## config.mk

```make
export PLATFORM = asap7
export DESIGN_NAME = mcoi_display_scanner
export DESIGN_NICKNAME = d
export VERILOG_FILES = /design/src/rtl/mcoi_display_pkg.sv /design/src/rtl/mcoi_display_shifter.sv /design/src/rtl/mcoi_display_scanner.sv
export SDC_FILE = /design/constraint.sdc
export NUM_CORES = 1
export LEC_CHECK = 0
export BUFFER_PORTS_ARGS = -buffer_cell BUFx2_ASAP7_75t_R
export CAP_MARGIN = 40
export CORE_MARGIN = 2
export CORE_UTILIZATION = 35
export CORNER = BC
export CTS_CLUSTER_SIZE = 12
export DETAILED_ROUTE_END_ITERATION = 10
export PLACE_DENSITY_LB_ADDON = 0.05
export SLEW_MARGIN = 25
export SYNTH_ARGS = -nofsm -noshare
export SYNTH_HDL_FRONTEND = slang
export SYNTH_SLANG_ARGS = --single-unit
export TNS_END_PERCENT = 30
```

## constraint.sdc

```tcl
# times in ps, capacitances in fF
create_clock -name clk_from_ps -period 390 [get_ports clk_from_ps]
set_input_delay 97.5 -clock clk_from_ps [delete_from_list [all_inputs] [get_ports clk_from_ps]]
set_output_delay 97.5 -clock clk_from_ps [all_outputs]
set_load 0.5 [all_outputs]
```

## src/rtl/mcoi_display_pkg.sv

```systemverilog
// Shared types and constants for the MCOI front-panel display scanner.
// Timing defaults assume the 100 MHz clk_from_ps domain.
package mcoi_display_pkg;

  localparam int CSEL_W           = 3;
  localparam int DEF_CLK_DIV      = 5;
  localparam int DEF_BLANK_CYCLES = 20;
  localparam int DEF_RST_HOLD     = 100;

  typedef enum logic [2:0] {
    ST_IDLE    = 3'd0,
    ST_RSTHOLD = 3'd1,
    ST_LOAD    = 3'd2,
    ST_SHIFT   = 3'd3,
    ST_BLANK   = 3'd4,
    ST_LATCH   = 3'd5
  } display_state_t;

  function automatic int max3(input int a, input int b, input int c);
    int m;
    m = (a > b) ? a : b;
    return (m > c) ? m : c;
  endfunction

  // Width able to hold 0..max_val, never narrower than one bit.
  function automatic int cnt_width(input int max_val);
    return (max_val < 1) ? 1 : $clog2(max_val + 1);
  endfunction

endpackage

```

## src/rtl/mcoi_display_shifter.sv

```systemverilog
// Serialises one display row MSB first: CLK_DIV cycles of sclk low, then
// CLK_DIV cycles high per bit; sin only moves at the start of a low phase.
module mcoi_display_shifter
  import mcoi_display_pkg::*;
#(
  parameter int ROW_BITS = 32,
  parameter int CLK_DIV  = DEF_CLK_DIV
) (
  input  logic                clk,
  input  logic                rst_n,
  input  logic                load_i,
  input  logic                abort_i,
  input  logic [ROW_BITS-1:0] data_i,
  output logic                sclk_o,
  output logic                sin_o,
  output logic                done_o
);

  localparam int PH_W  = cnt_width(CLK_DIV - 1);
  localparam int BIT_W = cnt_width(ROW_BITS - 1);

  logic [ROW_BITS-1:0] shreg_q, shreg_d;
  logic [PH_W-1:0]     ph_q, ph_d;
  logic [BIT_W-1:0]    bit_q, bit_d;
  logic                active_q, active_d;
  logic                sclk_q, sclk_d;
  logic                sin_q, sin_d;
  logic                last_ph;

  assign last_ph = (ph_q == PH_W'(CLK_DIV - 1));
  // Combinational so the caller can leave SHIFT on the final high cycle.
  assign done_o  = active_q && sclk_q && last_ph && (bit_q == BIT_W'(ROW_BITS - 1));
  assign sclk_o  = sclk_q;
  assign sin_o   = sin_q;

  always_comb begin
    shreg_d  = shreg_q;
    ph_d     = ph_q;
    bit_d    = bit_q;
    active_d = active_q;
    sclk_d   = sclk_q;
    sin_d    = sin_q;
    if (abort_i) begin
      active_d = 1'b0;
      sclk_d   = 1'b0;
      sin_d    = 1'b0;
      ph_d     = '0;
      bit_d    = '0;
    end else if (load_i) begin
      shreg_d  = data_i;
      sin_d    = data_i[ROW_BITS-1];
      ph_d     = '0;
      bit_d    = '0;
      sclk_d   = 1'b0;
      active_d = 1'b1;
    end else if (active_q) begin
      if (!last_ph) begin
        ph_d = ph_q + PH_W'(1);
      end else begin
        ph_d = '0;
        if (!sclk_q) begin
          sclk_d = 1'b1;
        end else begin
          sclk_d = 1'b0;
          if (done_o) begin
            active_d = 1'b0;
          end else begin
            bit_d   = bit_q + BIT_W'(1);
            shreg_d = shreg_q << 1;
            sin_d   = shreg_d[ROW_BITS-1];
          end
        end
      end
    end
  end

  always_ff @(posedge clk or negedge rst_n) begin
    if (!rst_n) begin
      shreg_q  <= '0;
      ph_q     <= '0;
      bit_q    <= '0;
      active_q <= 1'b0;
      sclk_q   <= 1'b0;
      sin_q    <= 1'b0;
    end else begin
      shreg_q  <= shreg_d;
      ph_q     <= ph_d;
      bit_q    <= bit_d;
      active_q <= active_d;
      sclk_q   <= sclk_d;
      sin_q    <= sin_d;
    end
  end

endmodule

```

## src/rtl/mcoi_display_scanner.sv

```systemverilog
// Multiplexed front-panel display scan controller: double-buffered frame,
// one row shifted per LOAD/SHIFT/BLANK/LATCH pass, repeated while enabled.
module mcoi_display_scanner
  import mcoi_display_pkg::*;
#(
  parameter int NUM_ROWS     = 8,
  parameter int ROW_BITS     = 32,
  parameter int CLK_DIV      = DEF_CLK_DIV,
  parameter int BLANK_CYCLES = DEF_BLANK_CYCLES,
  parameter int RST_HOLD     = DEF_RST_HOLD
) (
  input  logic                         clk_from_ps,
  input  logic                         rstn,
  input  logic                         enable,
  input  logic [NUM_ROWS*ROW_BITS-1:0] frame_i,
  input  logic                         frame_valid,
  output logic                         frame_taken,
  output logic                         busy,
  output logic                         scan_done,
  output logic                         latch,
  output logic                         blank,
  output logic [CSEL_W-1:0]            csel,
  output logic                         sclk,
  output logic                         sin,
  output logic                         mreset_vadj
);

  localparam int FRAME_W = NUM_ROWS * ROW_BITS;
  localparam int ROW_W   = cnt_width(NUM_ROWS - 1);
  localparam int CNT_W   = cnt_width(max3(RST_HOLD, BLANK_CYCLES, CLK_DIV) - 1);

  display_state_t      state_q, state_d;
  logic [CNT_W-1:0]    cnt_q, cnt_d;
  logic [ROW_W-1:0]    row_q, row_d;
  logic [CSEL_W-1:0]   csel_q, csel_d;
  logic                latched_q, latched_d;
  logic                pending_q, pending_d;
  logic [FRAME_W-1:0]  shadow_q, shadow_d;
  logic [FRAME_W-1:0]  active_q, active_d;
  logic                frame_taken_q, frame_taken_d;
  logic                scan_done_q, scan_done_d;

  logic [ROW_BITS-1:0] rows [NUM_ROWS];
  logic                shift_load;
  logic                shift_done;

  // frame_valid has no ready: every strobe is accepted into the shadow
  // buffer in any state, and the newest strobe always wins.
  always_comb begin
    state_d       = state_q;
    cnt_d         = cnt_q;
    row_d         = row_q;
    csel_d        = csel_q;
    latched_d     = latched_q;
    pending_d     = pending_q;
    shadow_d      = shadow_q;
    active_d      = active_q;
    frame_taken_d = 1'b0;
    scan_done_d   = 1'b0;

    if (frame_valid) begin
      shadow_d  = frame_i;
      pending_d = 1'b1;
    end

    if (!enable) begin
      state_d   = ST_IDLE;
      row_d     = '0;
      cnt_d     = '0;
      latched_d = 1'b0;
    end else begin
      case (state_q)
        ST_IDLE: begin
          state_d   = ST_RSTHOLD;
          cnt_d     = '0;
          latched_d = 1'b0;
        end
        ST_RSTHOLD: begin
          if (cnt_q == CNT_W'(RST_HOLD - 1)) begin
            state_d = ST_LOAD;
            row_d   = '0;
            cnt_d   = '0;
          end else begin
            cnt_d = cnt_q + CNT_W'(1);
          end
        end
        ST_LOAD: begin
          // Frames only swap at the top of the scan so rows never tear.
          if (row_q == '0) begin
            if (frame_valid) begin
              active_d      = frame_i;
              pending_d     = 1'b0;
              frame_taken_d = 1'b1;
            end else if (pending_q) begin
              active_d      = shadow_q;
              pending_d     = 1'b0;
              frame_taken_d = 1'b1;
            end
          end
          state_d = ST_SHIFT;
        end
        ST_SHIFT: begin
          if (shift_done) begin
            state_d = ST_BLANK;
            cnt_d   = '0;
            csel_d  = CSEL_W'(row_q);
          end
        end
        ST_BLANK: begin
          if (cnt_q == CNT_W'(BLANK_CYCLES - 1)) begin
            state_d = ST_LATCH;
            cnt_d   = '0;
          end else begin
            cnt_d = cnt_q + CNT_W'(1);
          end
        end
        ST_LATCH: begin
          if (cnt_q == CNT_W'(CLK_DIV - 1)) begin
            state_d   = ST_LOAD;
            cnt_d     = '0;
            latched_d = 1'b1;
            if (row_q == ROW_W'(NUM_ROWS - 1)) begin
              row_d       = '0;
              scan_done_d = 1'b1;
            end else begin
              row_d = row_q + ROW_W'(1);
            end
          end else begin
            cnt_d = cnt_q + CNT_W'(1);
          end
        end
        default: state_d = ST_IDLE;
      endcase
    end
  end

  // The shifter must see a freshly swapped frame in the same LOAD cycle.
  always_comb begin
    for (int r = 0; r < NUM_ROWS; r++) begin
      rows[r] = active_d[r*ROW_BITS +: ROW_BITS];
    end
  end

  assign shift_load = (state_q == ST_LOAD) && enable;

  mcoi_display_shifter #(
    .ROW_BITS (ROW_BITS),
    .CLK_DIV  (CLK_DIV)
  ) u_shifter (
    .clk     (clk_from_ps),
    .rst_n   (rstn),
    .load_i  (shift_load),
    .abort_i (!enable),
    .data_i  (rows[row_q]),
    .sclk_o  (sclk),
    .sin_o   (sin),
    .done_o  (shift_done)
  );

  always_ff @(posedge clk_from_ps or negedge rstn) begin
    if (!rstn) begin
      state_q       <= ST_IDLE;
      cnt_q         <= '0;
      row_q         <= '0;
      csel_q        <= '0;
      latched_q     <= 1'b0;
      pending_q     <= 1'b0;
      shadow_q      <= '0;
      active_q      <= '0;
      frame_taken_q <= 1'b0;
      scan_done_q   <= 1'b0;
    end else begin
      state_q       <= state_d;
      cnt_q         <= cnt_d;
      row_q         <= row_d;
      csel_q        <= csel_d;
      latched_q     <= latched_d;
      pending_q     <= pending_d;
      shadow_q      <= shadow_d;
      active_q      <= active_d;
      frame_taken_q <= frame_taken_d;
      scan_done_q   <= scan_done_d;
    end
  end

  assign busy        = (state_q != ST_IDLE);
  assign mreset_vadj = (state_q != ST_IDLE) && (state_q != ST_RSTHOLD);
  assign latch       = (state_q == ST_LATCH);
  assign blank       = ((state_q == ST_LOAD) || (state_q == ST_SHIFT)) ? !latched_q : 1'b1;
  assign csel        = csel_q;
  assign frame_taken = frame_taken_q;
  assign scan_done   = scan_done_q;

endmodule

```

Word level (Yosys, flattened, before mapping)
Index checks and enable logic that the tools add are counted.

storage, ports and cells
  output and inout bits = 11
  logic and storage cells = 143
  bits of input ports = 260
  register bits after elaboration = 574

operators by class
  bitwise gates (word level) = 1
  magnitude comparators = 1
  $add $sub $neg = 4
  reduce and logical (&&, ||, !) cells = 21
  equality and inequality tests = 24
  multiplexer cells = 76

operator list
  kind                 number
  $mux 256             5
  $mux 31              5
  $bmux 32 s3          1
  $mux 32              2
  $mux 3               13
  $mux 1               35
  $mux 7               5
  $pmux 7 s5           1
  $mux 5               6
  $ne 3x1->1 const B   6
  $pmux 3 s6           1
  $eq 3x3->1 const B   4
  $ne 3x3->1 const B   4
  $reduce_and 4->1     2
  $add 7x1->7 const B  1
  $eq 7x3->1 const B   1
  $eq 7x5->1 const B   1
  $eq 7x7->1 const B   1
  $add 3x1->3 const B  2
  $eq 3x2->1 const B   2
  $logic_not 3->1      2
  $ne 6x1->1 const B   1
  $pmux 3 s2           1
  $reduce_and 2->1     3
  other kinds (15)     22

Logic depth before layout (Yosys ltp)
Gate-level depths: netlist of the first run.

  depth in word-level cells = 10
  gate-level depth with buffers = 11
  gate-level depth less buffers = 7

By module
Synthesis of the first run repeated with hierarchy kept, for this count alone.

unflattened totals
  cell total of the unflattened synthesis = 2,442
  area, all modules = 417.178 sq um

by module, submodules not included
  module                area an instance (sq um)  instances  cells an instance  sequential area each (sq um)
  mcoi_display_scanner  377.228                   1          2,171              201.671
  mcoi_display_shifter  39.949                    1          271                15.921

Worst setup path after synthesis of the first run
Ideal clock, no wire load.

  path type = input port to flip-flop
  from = input frame_valid
  to = register active_q[101]
  stages on the path = 10
  buffers on the path = 7
  required time = 374.4 ps
  data arrival time = 289.6 ps
  library setup time = 15.6 ps
  slack = 84.8 ps
  cells stage by stage = BUFx3 -> OR2x2 -> BUFx3 -> BUFx2 -> BUFx3 -> BUFx3 -> BUFx2 -> BUFx2 -> OA21x2 -> OAI22x1

on the way
  cells in the longest elaborated chain, start to end = 4

RTL lines
  element                 line                         source
  start: declaration      mcoi_display_scanner.sv:16   input logic frame_valid,
  $mux 256                mcoi_display_scanner.sv:90   if (frame_valid) begin
  $mux 256                mcoi_display_scanner.sv:89   if (row_q == '0) begin
  $mux 256                mcoi_display_scanner.sv:72   case (state_q)
  $mux 256                mcoi_display_scanner.sv:66   if (!enable) begin
  net active_d[101]       mcoi_display_scanner.sv:39   logic [FRAME_W-1:0] active_q, active_d;
  end signal: assignment  mcoi_display_scanner.sv:180  active_q <= active_d;
  end: declaration        mcoi_display_scanner.sv:39

The timed path passes the listed nets, and every way through them passes these cells.
A chain may end at the register's enable or synchronous reset.

Final worst setup path of the first run
  from = register state_q[2]
  to = output latch

on the way
  cells in the longest elaborated chain, start to end = 1

RTL lines
  element                   line                         source
  start: declaration        mcoi_display_scanner.sv:32   display_state_t state_q, state_d;
  start signal: assignment  mcoi_display_scanner.sv:173  state_q <= state_d;
  $eq 3x3->1                mcoi_display_scanner.sv:188  assign latch = (state_q == ST_LATCH);
  end: declaration          mcoi_display_scanner.sv:20   output logic latch,

Every way passes these cells.

==> results of run 1 <==
state kept, by name, indices dropped and copies added, names as in the netlist:
| name | count |
|---|---|
| active_q | 256 |
| cnt_q | 7 |
| csel | 3 |
| frame_taken | 1 |
| latched_q | 1 |
| pending_q | 1 |
| row_q | 3 |
| scan_done | 1 |
| shadow_q | 256 |
| state_q | 3 |
| u_shifter.active_q | 1 |
| u_shifter.bit_q | 5 |
| u_shifter.ph_q | 3 |
| u_shifter.sclk_o | 1 |
| u_shifter.shreg_q | 31 |
| u_shifter.sin_o | 1 |
power by group:
part | leakage (nW) | total, W | switching (W) | internal (W)
registers | 65.6 | 0.00336 | 0.000506 | 0.00285
clock network | 17.4 | 0.00211 | 0.000863 | 0.00125
logic | 124 | 0.00237 | 0.00128 | 0.00109
total | 207 | 0.00784 | 0.00265 | 0.00519
metal layers:
metal / vias to the layer above / part of all wire (%) / global-route usage [%]
M6: 0 / 0 / 0
M2: 17167 / 40 / 22.0
M1: 9517 / - / -
M4: 275 / 7.7 / 2.57
M5: 3 / 3.2 / 1.97
M7: - / 0 / 0
M3: 1514 / 50 / 18.9
placed cells by master (no fill, tap or decap), types with 17 or more instances in the layout:
master / netlist / final
AND2x2: 32 / 32
OAI21x1: 268 / 268
BUFx6f: 4 / 39
OA22x2: 66 / 66
OA21x2: 329 / 329
OA211x2: 44 / 44
BUFx3: 44 / 51
BUFx16f: 0 / 51
AO221x1: 17 / 17
OAI22x1: 264 / 264
NAND2x1: 298 / 298
INVx1: 57 / 57
DFFASRHQNx1: 574 / 574
AO21x1: 54 / 54
AND3x1: 18 / 18
OR3x1: 41 / 40
TIEHIx1: 1 / 574
BUFx2: 149 / 268
metrics by stage:
stage                     instance area (um^2)  util (%)
final                                      474      40.9
after floorplan                            434         -
after detailed placement                   457      39.3
after global placement                     457      39.3
after global routing                       474      40.9
after CTS                                  474      40.8
kinds of logic (layout without fill, tap and decap cells):
family	count (synthesis)	after routing	share of synthesized area (%)
simple gates	433	433	9.40
compound gates	1098	1098	32.6
xor+xnor	3	3	0.118
flops	574	574	53.2
other cells	1	574	0.0107
buf+inv	262	475	4.72
Yosys cell counts, types with 2 or more instances:
cell type    instances  share of area [%]
DFFASRHQNx1        574                 53
OA21x2             329                8.2
NAND2x1            298                6.4
OAI21x1            268                7.6
OAI22x1            264                9.4
BUFx2              149                2.7
OA22x2              66                2.4
INVx1               57               0.61
AO21x1              54                1.2
BUFx3               44               0.94
OA211x2             44                1.3
OR3x1               41               0.88
AND2x2              32               0.68
AND3x1              18               0.38
AO221x1             17               0.61
AO22x1              16               0.51
AOI21x1             13               0.37
NOR2x1              12               0.26
OR2x2                9               0.19
OR4x1                9               0.22
AOI211x1             8               0.34
AND4x1               6               0.15
AOI22x1              6               0.21
AO222x2              4               0.17
BUFx12f              4               0.26
BUFx4f               4               0.11
BUFx6f               4               0.14
OR5x1                4               0.11
AO32x1               3              0.086
XOR2x2               3               0.12
AOI221x1             2               0.10
NOR3x1               2              0.078
OA222x2              2              0.086
layout make-up:
class / instances / area [um^2] / share of cell area (%)
inverters: 57 / 2.49 / 0.526
repair buffers: 361 / 30.4 / 6.40
clock buffers: 56 / 17.1 / 3.60
flip-flops and latches: 574 / 218 / 45.9
multi-input cells: 1534 / 172 / 36.3
tie cells: 574 / 25.1 / 5.29
clock inverters: 1 / 0.146 / 0.0307
well taps: 316 / 9.21 / 1.94
final timing paths:
path | start | end
min in group clk_from_ps | frame_i[108] | shadow_q[108]
max in group asynchronous | rstn | active_q[188]
hold / removal | rstn | cnt_q[4]
setup / recovery | state_q[2] | latch
setup reg to reg | row_q[1] | u_shifter.shreg_q[16]
hold reg to reg | active_q[219] | active_q[219]
worst register-to-register path, stage delays in order (launching register included):
cell         delay (ps)
DFFASRHQNx1          70
AND2x2               49
AND4x2               51
BUFx6f               35
OAI22x1              35
AO22x1               25
OA211x2              24
AO21x1               16
==> flow_metrics.py, run 1 <==
metrics = {
    "route": {
        "vias": 28476,
        "antenna_left": 0,
        "drt_wl_total_um": 11700,
        "first_pass_iters": 4,
        "m2_length_um": 4650,
        "drtIter0Drc": 639,
        "wl_m4_um": 910,
        "post-route-drc-count": 0,
        "viasPerCell": 8.20,
        "wl_m3_um": 5820,
        "wl_per_cell_um": 3.38,
    },
    "synth": {
        "syn_area_um2": 409,
        "syn-mean-instance-area_um2": 0.173,
        "ys_types": 38,
        "synth_warnings": 1,
        "yosysSeqAreaShare_pct": 53.2,
        "synth_cells": 2371,
        "synthArstFlopShare_pct": 100,
        "ys.flop_type": "DFFASRHQNx1",
        "ys_ff_latch": 574,
    },
    "timing": {
        "setup_slack_ps": 67.8,
        "post-route-min-period_ps": 322,
        "worst-slew-pin-transition_ps": 203,
        "fin_skew_ps": 8.72,
        "finalCritPeriodShare_pct": 82.6,
        "fmax_mhz": 3100,
        "rsz0062_at_grt": "no",
        "finalSetupViolations": 0,
        "final-max-slew-violation-count": 0,
        "whs_ps": 22.1,
        "fin_setup_tns_ps": 0,
        "relSlewSlack_pct": 36.7,
        "report.final.hold_viol_count": 0,
    },
    "clocking": {
        "hold_buffers": 0,
        "clock_path_buffers": 3,
        "cts_made_buffers": 53,
        "cts_sinks": 574,
        "cts_setup_buffers": 0,
        "clkLatencyLatePin_ps": 81,
        "htreeDepth": 2,
        "post_cts_resize_count": 0,
        "cts_root_buf": "BUFx8",
        "cts.clk_slew.worst_paths_ps": 10,
        "cts_tree": "done",
    },
    "critical_path": {
        "path_class": "reg2out",
        "crit_slowest_cell": "DFFASRHQNx1",
        "cp.depth": 4,
        "crit_path_start_kind": "flop",
        "critical_path.cell_chain": "BUFx3 -> INVx1 -> AND3x1 -> BUFx2",
        "cp_top_family": "buffers and inverters",
        "r2r_setup_slack_ps": 75,
        "arrival_ps": 225,
        "cp-end-kind": "output port",
        "crit_fanout": 11,
        "crit_buf_inv": 3,
        "cpPeakStageDelay_ps": 60,
        "crit_required_ps": 293,
        "reg2regPathDepth": 7,
    },
    "place": {
        "hpwl_um": 8490,
        "gp_congestion": 0.572,
        "pre_cts_slack_ps": 40.2,
        "dp_cells": 3415,
        "port_buffers": 270,
    },
    "job": {
        "max_cap_viol_count": 0,
    },
    "floorplanning": {
        "pin_count": 271,
        "fp.dieH_um": 38.2,
        "die_area_mm2": 0.00146,
        "rows": 126,
        "die_x_um": 38.2,
        "core_area_mm2": 0.00116,
        "start_util_pct": 35.2,
    },
    "final_layout": {
        "fin_cells": 3473,
        "final_nets": 3415,
        "area_growth_pct": 15.9,
        "antenna_cells": 0,
        "drive_gt1_share_pct": 28.9,
        "n_fill_cell": 5566,
    },
    "power_and_ir_drop": {
        "power_w": 0.00784,
        "peakVddDrop_v": 0.00589,
        "static-leakage-power_nw": 207,
        "powerDensity_mw_per_mm2": 16500,
    },
    "run_status": {
        "status": "finished clean",
    },
    "global_route": {
        "grt_pass1_wl_um": 16900,
        "track_usage_pct": 9.32,
        "grt-ovfl-total": 0,
        "grt_max_degree": 92,
        "grt_pass1_vias": 25039,
    },
    "min_path": {
        "hp-class": "in2async",
    },
}
(Power assumes the default switching activity.)
==> run 2: changes to the inputs <==
Clock period 390 ps to 280 ps, I/O delays scaled along.
==> flow_metrics.py, run 2 (synthesis gave the netlist of run 1 again) <==
metrics = {
    "timing": {
        "rsz0062_at_grt": "yes",
        "fin_skew_ps": 8.98,
        "fmax_mhz": 3610,
        "report.final.hold_viol_count": 0,
        "post-route-min-period_ps": 277,
        "final-max-slew-violation-count": 0,
        "finalCritPeriodShare_pct": 98.9,
        "worst-slew-pin-transition_ps": 232,
        "relSlewSlack_pct": 27.6,
        "finalSetupViolations": 0,
        "setup_slack_ps": 3.03,
    },
    "final_layout": {
        "area_growth_pct": 22.4,
        "top_regs": "active_q x256, shadow_q x256, u_shifter.shreg_q x31",
        "final_cell_mix": "DFFASRHQNx1 (574), TIEHIx1 (574), BUFx2 (507), OA21x2 (329), NAND2x1 (298)",
        "drive_gt1_share_pct": 35.4,
        "antenna_cells": 0,
        "final_nets": 3731,
    },
    "critical_path": {
        "crit_slowest_cell": "DFFASRHQNx1",
        "cp_top_family": "simple AND/OR/NAND/NOR gates",
        "r2r_setup_slack_ps": 3,
        "critical_path.cell_chain": "BUFx3 -> NAND2x1 -> OR3x2 -> OR3x4 -> BUFx6f -> BUFx24 -> OAI22x1",
        "arrival_ps": 338,
        "reg2regPathDepth": 7,
        "crit_path_start_kind": "flop",
        "crit_required_ps": 341,
        "crit_buf_inv": 3,
        "path_class": "reg2reg",
        "r2r-start": "state_q[2]",
        "crit_fanout": 35,
        "cpPeakStageDelay_ps": 42,
        "reg2reg_to": "active_q[47]",
        "cp-end-kind": "flop",
    },
    "route": {
        "viasPerCell": 7.85,
        "first_pass_iters": 4,
        "drtIter0Drc": 644,
        "drt_wl_total_um": 11900,
        "wl_per_cell_um": 3.13,
        "vias": 29731,
        "antenna_left": 0,
        "post-route-drc-count": 0,
    },
    "global_route": {
        "use_m3_pct": 19.4,
        "grt_pass1_wl_um": 17300,
        "use_m2_pct": 22.4,
        "grtUsagem4_pct": 1.91,
        "grt_pass1_vias": 26726,
        "grt-busiest-layer": "M2",
        "grt-ovfl-total": 0,
        "grt_max_degree": 78,
        "track_usage_pct": 9.44,
    },
    "clocking": {
        "cts_sinks": 574,
        "clkLatencyLatePin_ps": 82,
        "clock_path_buffers": 3,
        "cts_made_buffers": 53,
        "cts.clk_slew.worst_paths_ps": 11,
        "cts_root_buf": "BUFx8",
        "htreeDepth": 2,
        "cts_tree": "done",
    },
    "power_and_ir_drop": {
        "peakVddDrop_v": 0.00916,
        "static-leakage-power_nw": 228,
        "powerDensity_mw_per_mm2": 22200,
        "power_w": 0.0111,
    },
    "min_path": {
        "hold_end": "shadow_q[0]",
        "hp-class": "in2reg",
        "hold_depth": 3,
        "hold_start": "frame_i[0]",
    },
    "floorplanning": {
        "pin_count": 271,
        "die_area_mm2": 0.00146,
        "core_area_mm2": 0.00116,
        "start_util_pct": 35.2,
        "rows": 126,
        "fp.dieH_um": 38.2,
        "die_x_um": 38.2,
    },
    "job": {
        "max_cap_viol_count": 0,
    },
    "place": {
        "gp_congestion": 0.585,
        "hpwl_um": 8770,
        "pre_cts_slack_ps": -3.54,
        "port_buffers": 270,
    },
    "run_status": {
        "status": "finished clean",
    },
}
-- run 2: cell count changes in the layout (fill, tap and decap cells not counted) --
cell | before | now
CKINVDCx12 | 0 | 1
BUFx2 | 268 | 507
INVx1 | 57 | 55
BUFx16f | 51 | 49
CKINVDCx16 | 0 | 1
INVx8 | 1 | 0
INVx2 | 0 | 2
BUFx24 | 0 | 3
BUFx6f | 39 | 56
BUFx3 | 51 | 109
-- run 2: worst max-delay path by stage --
stage	from	endpoint	cells past startpoint
floorplan	frame_valid	active_q[101]	10
global placement	enable	u_shifter.shreg_q[16]	9
detailed placement	enable	u_shifter.shreg_q[12]	9
CTS	state_q[0]	latch	4
global route	state_q[2]	u_shifter.shreg_q[12]	9
finish	state_q[2]	active_q[47]	7
-- run 2: area by class of cell --
| cell class | count | area, um^2 |
|---|---|---|
| multi-input combinational | 1534 | 172 |
| inverter | 57 | 2.52 |
| timing repair buffer | 677 | 56.3 |
| fill | 5578 | 660 |
| sequential | 574 | 218 |
| tie | 574 | 25.1 |
| tap | 316 | 9.21 |
| clock buffer | 55 | 16.8 |
| clock inverter | 2 | 0.816 |
-- run 2: layer usage --
layer  wire, um  share of wire, %
M2         4750                40
M3         5890                50
M4          825               7.0
M5          392               3.3
M6            0                 0
M7            0                 0
-- run 2: report_power, final --
part | switching (W) | internal (W) | leakage (nW) | total, W
combinational | 0.00183 | 0.00168 | 145 | 0.00351
clock | 0.00123 | 0.00173 | 17.4 | 0.00296
sequential | 0.000701 | 0.00397 | 65.6 | 0.00467
-- run 2: worst register-to-register path, stage delays in order, from the launching register on --
cell and delay (ps):
DFFASRHQNx1 42, BUFx3 19, NAND2x1 12, OR3x2 28, OR3x4 42, BUFx6f 26
BUFx24 33, OAI22x1 54
-- run 2: through the flow --
stage          hold WS, ps  instance area (um^2)  TNS, ps  std cells  utilization, %
6_report              6.77                   501        0       3789            43.1
5_1_grt              0.801                   501   -0.349       3789            43.1
4_1_cts             0.0938                   501        0       3788            43.1
3_5_place_dp          36.1                   466    -12.4       3491            40.1
3_3_place_gp          35.9                   466    -2.47       3491            40.1
2_1_floorplan         34.8                   434        0       2944               -
-- run 2: what timing repair did --
item	in CTS	in global routing
setup buffers	2	0
setup endpoints to repair	3	5
endpoints found under the hold margin	240	1
pin swaps	0	3
resized for setup	1	1
hold buffers	238	1
==> run 3: changes to the inputs <==
Settings changed: SYNTH_HIERARCHICAL set to 1, SYNTH_MINIMUM_KEEP_SIZE set to 0.
==> flow_metrics.py, run 3 <==
metrics = {
    "timing": {
        "finalSetupViolations": 47,
        "report.final.hold_viol_count": 0,
        "finalCritPeriodShare_pct": 103,
        "final-max-slew-violation-count": 0,
        "fin_setup_tns_ps": -197,
        "rsz0062_at_grt": "yes",
        "fin_skew_ps": 8.97,
        "post-route-min-period_ps": 290,
        "relSlewSlack_pct": 28.5,
        "setup_slack_ps": -9.75,
        "fmax_mhz": 3450,
        "worst-slew-pin-transition_ps": 229,
    },
    "power_and_ir_drop": {
        "seqPwrFrac_pct": 41.7,
        "peakVddDrop_v": 0.00874,
        "static-leakage-power_nw": 249,
        "clkPwrFrac_pct": 26.4,
        "swShare_pct": 33.6,
        "pwr-share-comb_pct": 31.9,
        "powerDensity_mw_per_mm2": 21800,
        "p_sw_w": 0.00376,
        "p_int_w": 0.00745,
    },
    "run_status": {
        "violations": "setup timing",
        "status": "finished, violations left",
    },
    "clocking": {
        "cts.clk_slew.worst_paths_ps": 10,
        "htreeDepth": 2,
        "cts_tree": "done",
        "cts_sinks": 574,
        "cts_root_buf": "BUFx8",
        "clkLatencyLatePin_ps": 82,
        "clock_path_buffers": 3,
        "cts_made_buffers": 53,
    },
    "critical_path": {
        "reg2regPathDepth": 12,
        "crit_slowest_cell": "DFFASRHQNx1",
        "arrival_ps": 350,
        "r2r-start": "row_q[0]",
        "crit_start": "row_q[0]",
        "r2r_setup_slack_ps": -10,
        "crit_path_end": "u_shifter/shreg_q[15]",
        "cp-end-kind": "flop",
        "crit_required_ps": 340,
        "critical_path.cell_chain": "BUFx3 -> BUFx6f -> NAND2x2 -> BUFx6f -> OA22x2 -> OA211x2 -> OA211x2 -> AOI21x1 -> AND2x2 -> AO21x1 -> AO211x2 -> OA21x2",
        "path_class": "reg2reg",
        "crit_fanout": 5,
        "crit_path_start_kind": "flop",
        "cpPeakStageDelay_ps": 46,
        "reg2reg_to": "u_shifter/shreg_q[15]",
    },
    "floorplanning": {
        "start_util_pct": 35.3,
        "core_area_mm2": 0.00118,
        "die_area_mm2": 0.00148,
        "rows": 127,
        "fp.dieH_um": 38.5,
        "pin_count": 271,
        "die_x_um": 38.5,
    },
    "synth": {
        "synth.top_cell.area_share_pct": 52.2,
        "ys_ff_latch": 574,
        "syn-mean-instance-area_um2": 0.171,
        "synth_warnings": 33,
        "ys_types": 42,
        "yosysSeqAreaShare_pct": 52.2,
        "synth_cells": 2442,
        "synthArstFlopShare_pct": 100,
        "syn_area_um2": 417,
        "yosysTopAreaCell": "DFFASRHQNx1",
        "yosys.cell_count.top_type": "DFFASRHQNx1",
        "yosys-top-cells-area": "DFFASRHQNx1 (52%), OAI21x1 (8.1%), OAI22x1 (8.0%)",
        "ys.flop_type": "DFFASRHQNx1",
        "synth_commonest_cells": "DFFASRHQNx1 (574), OA21x2 (301), OAI21x1 (290), NAND2x1 (276), OAI22x1 (228)",
    },
    "route": {
        "drtIter0Drc": 811,
        "vias": 30668,
        "antenna_left": 0,
        "wl_per_cell_um": 3.09,
        "drt_wl_total_um": 12100,
        "first_pass_iters": 5,
        "viasPerCell": 7.85,
        "post-route-drc-count": 0,
    },
    "place": {
        "hpwl_um": 8840,
        "port_buffers": 270,
        "placed_area_um2": 483,
        "gp_congestion": 0.566,
    },
    "final_layout": {
        "antenna_cells": 0,
        "drive_gt1_share_pct": 37.3,
        "final_nets": 3846,
        "n_fill_cell": 5785,
        "seq_area_um2": 218,
        "multiInputGateArea_um2": 179,
        "final_cell_area_um2": 514,
        "top_regs": "active_q x256, shadow_q x256, u_shifter/shreg_q x31",
        "area_growth_pct": 23.2,
        "final_cell_mix": "DFFASRHQNx1 (574), TIEHIx1 (574), BUFx2 (408), OA21x2 (301), OAI21x1 (290)",
    },
    "global_route": {
        "grt_pass1_vias": 26997,
        "grt_pass1_wl_um": 17500,
        "grt_max_degree": 60,
        "grt-ovfl-total": 0,
        "track_usage_pct": 9.52,
    },
    "min_path": {
        "hp-class": "in2reg",
    },
    "job": {
        "max_cap_viol_count": 0,
    },
}
## run 3: critical path, delay by kind of cell (launching register included)
family	cells	cell delay (ps)
compound gates	7	131
buf+inv	3	54
flops	1	46
simple gates	2	28
## run 3: worst min-delay path by stage
stage / from / endpoint / depth (start not counted)
CTS: frame_i[152] / shadow_q[152] / 3
floorplan: active_q[165] / active_q[165] / 1
global route: frame_i[76] / shadow_q[76] / 3
finish: frame_i[4] / shadow_q[4] / 3
global placement: active_q[25] / active_q[25] / 1
detailed placement: active_q[214] / active_q[214] / 1
## run 3: cell families (layout without fill, tap and decap cells)
kind of cell | after synthesis | after routing | share of synthesized area (%)
AO/OA/AOI/OAI | 1126 | 1126 | 32.9
XOR/XNOR | 1 | 1 | 0.0384
buffers and inverters | 275 | 849 | 5.05
flip-flops | 574 | 574 | 52.2
other | 2 | 574 | 0.0210
AND/OR/NAND/NOR | 464 | 464 | 9.86
## run 3: stage by stage
| step | std cells | power [W] | hold WS [ps] | utilization, % | setup WS, ps |
|---|---|---|---|---|---|
| after floorplan | 3014 | 0.00746 | 36.1 | - | -2.86 |
| after global placement | 3693 | 0.00817 | 36.9 | 40.9 | -22.5 |
| after detailed placement | 3693 | 0.00820 | 37.1 | 40.9 | -22.9 |
| after CTS | 3903 | 0.0112 | 0.0920 | 43.5 | -7.07 |
| after global routing | 3906 | 0.0116 | 0.553 | 43.5 | -14.6 |
| final | 3906 | 0.0112 | 7.11 | 43.5 | -9.75 |
## run 3: power groups by stage
stage	combinational, W	clock (W)	sequential, W
finish	0.00358	0.00296	0.00467
global route	0.00373	0.00310	0.00472
CTS	0.00355	0.00300	0.00467
detailed placement	0.00348	0	0.00472
global placement	0.00346	0	0.00471
floorplan	0.00285	0	0.00461
## run 3: repair_timing
| action | in CTS | in global routing |
|---|---|---|
| gates resized for setup | 34 | 15 |
| pin swaps | 8 | 6 |
| endpoints found under the setup margin | 63 | 102 |
| gates cloned | 7 | 0 |
| endpoints found under the hold margin | 147 | 0 |
| setup buffers | 5 | 3 |
| hold buffers | 141 | 0 |
## run 3: cell type report
type / count / share of cell area, %
sequential: 574 / 42.3
multi-input combinational: 1591 / 34.8
timing repair buffer: 728 / 12.2
tie: 574 / 4.88
clock buffer: 55 / 3.26
tap: 318 / 1.80
inverter: 64 / 0.579
clock inverter: 2 / 0.159
## run 3: metal layers
metal | vias up | part of all wire, % | global-route usage, % | routed length, um
M1 | 10442 | - | - | -
M2 | 18353 | 41 | 23.6 | 4960
M3 | 1595 | 48 | 18.9 | 5790
M4 | 278 | 7.8 | 1.97 | 945
M5 | 0 | 3.2 | 2.08 | 390
M6 | 0 | 0 | 0 | 0
M7 | - | 0 | 0 | 0
